[config.mk]
export PLATFORM = ihp-sg13g2
export DESIGN_NAME = priority_encoder_stream
export DESIGN_NICKNAME = d
export VERILOG_FILES = /design/src/rtl/priority_encoder_stream.sv
export SDC_FILE = /design/constraint.sdc
export NUM_CORES = 1
export LEC_CHECK = 0
export BUFFER_PORTS_ARGS = -buffer_cell sg13g2_buf_2
export CAP_MARGIN = 10
export CORE_AREA = 17 17 80 83
export DETAILED_ROUTE_END_ITERATION = 16
export DIE_AREA = 0 0 97 100
export PLACE_DENSITY = 0.56
export SLEW_MARGIN = 20
export SYNTH_ARGS = -nofsm -noshare
export SYNTH_HDL_FRONTEND = slang
export SYNTH_SLANG_ARGS = --single-unit
[constraint.sdc]
create_clock -name clk -period 1.5 [get_ports clk]
set_input_delay 0.45 -clock clk [delete_from_list [all_inputs] [get_ports clk]]
set_output_delay 0.45 -clock clk [all_outputs]
set_load 0.01 [all_outputs]
[src/rtl/priority_encoder_stream.sv]
// Serialises an N-bit multi-hot request vector into one encoded index per output beat.
// Optional build macro PRIO_ENC_LSB_FIRST_EN reports lowest index first instead of highest.
module priority_encoder_stream #(
  parameter int N = 8,
  localparam int W = $clog2(N)
) (
  input  logic         clk,
  input  logic         rst,
  input  logic         e,
  input  logic         in_valid,
  output logic         in_ready,
  input  logic [N-1:0] x,
  output logic         out_valid,
  input  logic         out_ready,
  output logic [W-1:0] y,
  output logic         none,
  output logic         last
);

  typedef enum logic {IDLE = 1'b0, DRAIN = 1'b1} state_t;

  localparam logic [N-1:0] ONE = {{(N-1){1'b0}}, 1'b1};

  state_t       state_q, state_d;
  logic [N-1:0] pending_q, pending_d;
  logic         zero_q, zero_d;

  logic [W-1:0] sel_idx;
  logic         one_hot;

  // Priority select: later loop iterations override earlier ones, so the scan order sets the winner.
  always_comb begin
    sel_idx = '0;
`ifdef PRIO_ENC_LSB_FIRST_EN
    for (int i = N - 1; i >= 0; i--) begin
      if (pending_q[i]) begin
        sel_idx = i[W-1:0];
      end
    end
`else
    for (int i = 0; i < N; i++) begin
      if (pending_q[i]) begin
        sel_idx = i[W-1:0];
      end
    end
`endif
  end

  assign one_hot = (pending_q != '0) && ((pending_q & (pending_q - ONE)) == '0);

  always_comb begin
    state_d   = state_q;
    pending_d = pending_q;
    zero_d    = zero_q;
    in_ready  = 1'b0;
    out_valid = 1'b0;
    y         = '0;
    none      = 1'b0;
    last      = 1'b0;
    case (state_q)
      IDLE: begin
        in_ready = e;
        if (in_valid && e) begin
          pending_d = x;
          zero_d    = (x == '0);
          state_d   = DRAIN;
        end else begin
          state_d   = IDLE;
        end
      end
      DRAIN: begin
        out_valid = e;
        y         = zero_q ? '0 : sel_idx;
        none      = zero_q;
        last      = one_hot || zero_q;
        if (e && out_ready) begin
          if (last) begin
            pending_d = '0;
            zero_d    = 1'b0;
            state_d   = IDLE;
          end else begin
            // Retire the bit just reported; the next beat picks the following index.
            pending_d = pending_q & ~(ONE << sel_idx);
          end
        end else begin
          state_d   = DRAIN;
        end
      end
      default: begin
        state_d   = IDLE;
        pending_d = '0;
        zero_d    = 1'b0;
      end
    endcase
  end

  always_ff @(posedge clk or posedge rst) begin
    if (rst) begin
      state_q   <= IDLE;
      pending_q <= '0;
      zero_q    <= 1'b0;
    end else begin
      state_q   <= state_d;
      pending_q <= pending_d;
      zero_q    <= zero_d;
    end
  end

endmodule
==> results of run 1 <==
[state kept, by name, summed over array words and instances (netlist names)]
signal	cells
state_q	1
zero_q	1
pending_q	8
[worst paths after layout]
check | start | end | slack (ns) | cells past startpoint
worst min register to register | pending_q[2] | pending_q[2] | 0.35 | 2
worst max register to register | pending_q[6] | pending_q[1] | 0.40 | 6
worst min-delay path | pending_q[2] | pending_q[2] | 0.35 | 2
min in group asynchronous | rst | zero_q | 0.57 | 2
max in group asynchronous | rst | pending_q[7] | 0.66 | 3
worst max-delay path | pending_q[3] | last | -0.05 | 6
[per-stage QoR]
stage | utilization | total power, W | setup slack, ns
6_report | 0.4404 | 0.001406 | -0.04992
2_1_floorplan | - | 0.001050 | 0.1544
3_5_place_dp | 0.4091 | 0.001237 | 0.06699
3_3_place_gp | 0.4091 | 0.001235 | 0.1045
4_1_cts | 0.4356 | 0.001396 | -0.04380
5_1_grt | 0.4404 | 0.001519 | -0.1296
[kinds of logic after synthesis]
family,Yosys count
buffers and inverters,12
AOI/OAI and AO/OA,23
muxes,2
xor gates and xnor gates,2
and+or+nand+nor,47
DFF,10
[per-layer routing]
layer | global-route usage | part of all wire | wire length (um)
Metal5 | 0 | 0 | 0
Metal4 | 0 | 0.039 | 116
Metal3 | 0.06343 | 0.39 | 1181
Metal2 | 0.1327 | 0.57 | 1697
[layout by cell type, fill, tap and decap left out]
| cell | n |
|---|---|
| dfrbpq_1 | 6 |
| or4_1 | 1 |
| nand2_1 | 7 |
| nor2b_1 | 3 |
| or2_2 | 2 |
| xnor2_1 | 2 |
| and2_1 | 4 |
| nor3_1 | 5 |
| nor4_1 | 1 |
| nor2_1 | 7 |
| buf_1 | 15 |
| nand2b_2 | 1 |
| nand2b_1 | 5 |
| mux2_1 | 2 |
| nor4_2 | 5 |
| buf_2 | 23 |
| inv_1 | 9 |
| nand3_1 | 1 |
| or3_1 | 3 |
| a21o_1 | 2 |
| a22oi_1 | 7 |
| a221oi_1 | 2 |
| or2_1 | 1 |
| o21ai_1 | 5 |
| a21oi_1 | 7 |
| dfrbpq_2 | 4 |
| nand4_1 | 1 |
[critical path: cells and delay by family (launching register included)]
kind / cells / cell delay [ns]
buffers and inverters: 1 / 0.09
DFF: 1 / 0.21
muxes: 1 / 0.21
and+or+nand+nor: 4 / 0.43
[layout make-up]
type / instances / share of cell area
clock buffer: 3 / 0.01638
sequential: 10 / 0.2991
timing repair buffer: 35 / 0.1747
inverter: 9 / 0.02948
multi-input combinational: 74 / 0.4803
[timing repair]
action | in CTS | in global routing
setup endpoints to repair | 1 | 2
hold buffers | 0 | 0
setup buffers | 4 | 1
pin swaps | 2 | 2
cloned | 0 | 0
gates resized for setup | 9 | 1
[where the power goes]
group          total [W]  internal [W]  switching, W
logic           0.000713      0.000334      0.000379
registers       0.000595      0.000509     0.0000858
clock network  0.0000986     0.0000399     0.0000586
total            0.00141      0.000883      0.000524
==> impl_metrics.json, run 1 <==
{
  "multiInputGateArea_um2": 798.3,
  "placed_cells": 123,
  "final_area_mm2": 0.001662,
  "violations": "negative setup slack",
  "die_w_um": 97,
  "p_per_area_mw_per_mm2": 846.2,
  "slew-limit-headroom": 0.9173,
  "stdcell_count": 131,
  "synth_top_area_share": 0.3620,
  "worstPathRequired_ns": 1.05,
  "wl_mm": 2.995,
  "critPathMaxFanout": 4,
  "portBuffers": 19,
  "drv_fanout": 0,
  "ant_nets": 0,
  "die_height_um": 100,
  "dieArea_mm2": 0.009700,
  "synthFlopType": "dfrbpq_1",
  "outcome": "finished with violations",
  "grt_max_degree": 9,
  "yosys.area_share.simple": 0.3312,
  "seq_area_um2": 497.1,
  "cts.sinks": 10,
  "synthesis.nets": 109,
  "fp.coreArea_mm2": 0.003774,
  "ys_warn_count": 1,
  "clock_latency_ns": 0.16,
  "syn2layout_area_growth_pct": 22.79,
  "antenna_found_initial": 0,
  "cp_slowest_cell": "dfrbpq_2",
  "synth_mux_area_frac": 0.02681,
  "drive_gt1_frac": 0.2672,
  "clkSlewWorstSetupHoldPaths_ns": 0.06,
  "leakage_nw": 135.4,
  "cts_max_level": 1,
  "finalCritPeriodShare": 1.033,
  "grt_pass1_vias": 834,
  "synth_area_mm2": 0.001354,
  "setup-violations-final": 1,
  "cts_buffer_depth": 2,
  "timing.hold.ws_ns": 0.3544,
  "drc": 0,
  "finalCriticalPeriod_ns": 1.550,
  "vias": 777,
  "grt_pass1_wl_mm": 4.896,
  "antenna_cells": 0,
  "final_hold_viol_count": 0,
  "synth-seq-area-share": 0.3620,
  "drt_pass1_iterations": 4,
  "nWellTaps": 0,
  "fillerInstances": 253,
  "ir_drop_v": 0.004358,
  "cts_tree": "done",
  "rsz0062_at_grt": "yes",
  "path_cells": "nor4_2 -> mux2_1 -> nor4_2 -> nor3_1 -> nor2b_1 -> buf_2",
  "setup_slack_ns": -0.04992,
  "startpoint_type": "flop",
  "drv_cap": 0,
  "wl_per_cell_um": 22.86,
  "track_usage": 0.04636,
  "synth_comb_area_leader": "simple AND/OR/NAND/NOR gates",
  "globalplace.congestion": 0.4893,
  "num_io_pins": 20,
  "avgSynthCellArea_um2": 14.10,
  "synth_compound_area_frac": 0.1768,
  "tightest_slew_ns": 0.2073,
  "synthTopCellsByCount": "10 x dfrbpq_1, 9 x inv_1",
  "min_path_type": "flop to flop",
  "end_kind": "primary output",
  "fin_tns_setup_ns": -0.04992,
  "crit_top_cell": "nor4_2",
  "ys_types": 26,
  "yosysMostFrequentCell": "dfrbpq_1",
  "synthCells": 96,
  "vias_per_cell": 5.931,
  "cts_buffers": 3,
  "overflow": 0,
  "initial_core_util": 0.3587,
  "arrival_ns": 1.10,
  "clock.fmax_mhz": 645.2,
  "synthTopCellsByArea": "dfrbpq_1 36%, a22oi_1 5.6%, a21oi_1 4.7%",
  "first_iter_violations": 44,
  "root_buffer": "buf_2",
  "path_class": "flop to primary output",
  "synth_xor_area_frac": 0.02145,
  "slowest_delay_ns": 0.21,
  "yosys.area.top_type": "dfrbpq_1",
  "place_hpwl_mm": 2.444,
  "num_rows": 16,
  "fin_worst_skew_ns": 0.0009407,
  "finalNetCount": 146,
  "slew_violations": 0,
  "synth_seq_cells": 10,
  "place_area_mm2": 0.001544
}
Power figures use the tool's default switching activity.
==> run 2: changes to the inputs <==
RECOVER_POWER = 100   (was unset)
==> run 2 against run 1 <==
  * The run still ends with negative setup slack unresolved
  * Largest cell class unchanged
  * Via count unchanged
  * Maximum frequency increased by 0.20%
  * Global-route usage unchanged
  * Final cell count unchanged
  * Register-to-register slack about the same
  * Power decreased by 0.98%
==> impl_metrics.json, run 2 (same netlist as run 1, synthesis figures left out) <==
{
  "outcome": "finished with violations",
  "violations": "negative setup slack",
  "slew_violations": 0,
  "cp_slowest_cell": "dfrbpq_2",
  "rsz0062_at_grt": "yes",
  "final_area_mm2": 0.001651,
  "cts_max_level": 1,
  "vias_per_cell": 5.931,
  "critPathMaxFanout": 4,
  "finalNetCount": 146,
  "setup-violations-final": 1,
  "largest_reg_flops": 8,
  "path_cells": "nor4_2 -> mux2_1 -> nor4_2 -> nor3_1 -> nor2b_1 -> buf_2",
  "die_w_um": 97,
  "clkSlewWorstSetupHoldPaths_ns": 0.06,
  "globalplace.congestion": 0.4893,
  "p_per_area_mw_per_mm2": 843.4,
  "fin_tns_setup_ns": -0.04683,
  "ant_nets": 0,
  "drt_pass1_iterations": 4,
  "num_rows": 16,
  "grt_max_degree": 9,
  "mostFrequentLayoutCell": "buf_1",
  "nWellTaps": 0,
  "cts_buffer_depth": 2,
  "first_iter_violations": 38,
  "min_path_type": "flop to flop",
  "tightest_slew_ns": 0.2077,
  "setup_slack_ns": -0.04683,
  "clock_latency_ns": 0.16,
  "num_io_pins": 20,
  "wl_per_cell_um": 22.86,
  "crit_top_cell": "nor4_2",
  "drc": 0,
  "drive_gt1_frac": 0.2214,
  "final_cell_mix": "21 x buf_1, 17 x buf_2, 9 x inv_1",
  "initial_core_util": 0.3587,
  "slowest_delay_ns": 0.21,
  "fp.coreArea_mm2": 0.003774,
  "fin_worst_skew_ns": 0.001864,
  "antenna_cells": 0,
  "max_flop_register": "pending_q",
  "die_height_um": 100,
  "drv_cap": 0,
  "worstPathRequired_ns": 1.05,
  "wl_mm": 2.995,
  "root_buffer": "buf_2",
  "end_kind": "primary output",
  "startpoint_type": "flop",
  "finalCriticalPeriod_ns": 1.547,
  "ir_drop_v": 0.004297,
  "cts_buffers": 3,
  "cts_tree": "done",
  "path_class": "flop to primary output",
  "largestRegisters": "pending_q (8), state_q (1), zero_q (1)",
  "portBuffers": 19,
  "cts.sinks": 10,
  "slew-limit-headroom": 0.9172,
  "syn2layout_area_growth_pct": 21.98,
  "drv_fanout": 0,
  "track_usage": 0.04636,
  "overflow": 0,
  "path_buf_inv": 1,
  "p_total_w": 0.001393,
  "leakage_nw": 135.3,
  "dieArea_mm2": 0.009700,
  "vias": 777,
  "final_hold_viol_count": 0,
  "grt_pass1_wl_mm": 4.896,
  "place_area_mm2": 0.001544,
  "hold_buffers": 0,
  "place_hpwl_mm": 2.444,
  "antenna_found_initial": 0,
  "clock.fmax_mhz": 646.5,
  "grt_pass1_vias": 834,
  "arrival_ns": 1.10,
  "finalCritPeriodShare": 1.031,
  "crit_family": "simple AND/OR/NAND/NOR gates"
}
-- run 2: tightest hold or removal path: cells and delay by family, from the launching register on --
kind | cells | cell delay, ns
buffers and inverters | 1 | 0.03
AOI/OAI and AO/OA | 1 | 0.07
DFF | 1 | 0.23
-- run 2: power breakdown --
group / total [W] / switching, W / internal (W)
clock network: 0.0000980 / 0.0000579 / 0.0000399
logic: 0.000699 / 0.000377 / 0.000322
registers: 0.000595 / 0.0000861 / 0.000509
total: 0.00139 / 0.000521 / 0.000871
-- run 2: final cells by class --
| type | instances | area [um2] |
|---|---|---|
| Fill cell | 256 | 2123 |
| Sequential cell | 10 | 497.1 |
| Inverter | 9 | 48.99 |
| Clock buffer | 3 | 27.22 |
| Multi-Input combinational cell | 74 | 798.3 |
| Timing Repair Buffer | 35 | 279.4 |
-- run 2: timing repair --
item	in CTS	in global routing
setup buffers	4	1
pin swaps	2	2
setup endpoints to repair	1	2
gates cloned	0	0
resized for setup	9	1
-- run 2: through the flow --
step | worst slack, ns | hold WS, ns | instances | util
final | -0.04683 | 0.3544 | 131 | 0.4375
after detailed placement | 0.06699 | 0.3699 | 123 | 0.4091
after CTS | -0.04380 | 0.3587 | 130 | 0.4356
after global placement | 0.1045 | 0.3611 | 123 | 0.4091
after global routing | -0.1296 | 0.3796 | 131 | 0.4375
after floorplan | 0.1544 | 0.3203 | 96 | -
-- run 2: worst paths after layout --
kind                       depth (start not counted)  slack (ns)      endpoint         start
setup / recovery                                   6       -0.05          last  pending_q[3]
hold / removal                                     2        0.35  pending_q[2]  pending_q[2]
setup reg to reg                                   6        0.40  pending_q[1]  pending_q[6]
hold reg to reg                                    2        0.35  pending_q[2]  pending_q[2]
max in group asynchronous                          3        0.66  pending_q[7]           rst
min in group asynchronous                          2        0.56        zero_q           rst
-- run 2: layer usage --
layer   routed length, um  up-vias  part of all wire  GRT usage
Metal5                  0        -                 0          0
Metal4                112        0             0.037          0
Metal3               1194       20              0.40    0.06343
Metal1                  -      419                 -          -
Metal2               1687      338              0.56     0.1327
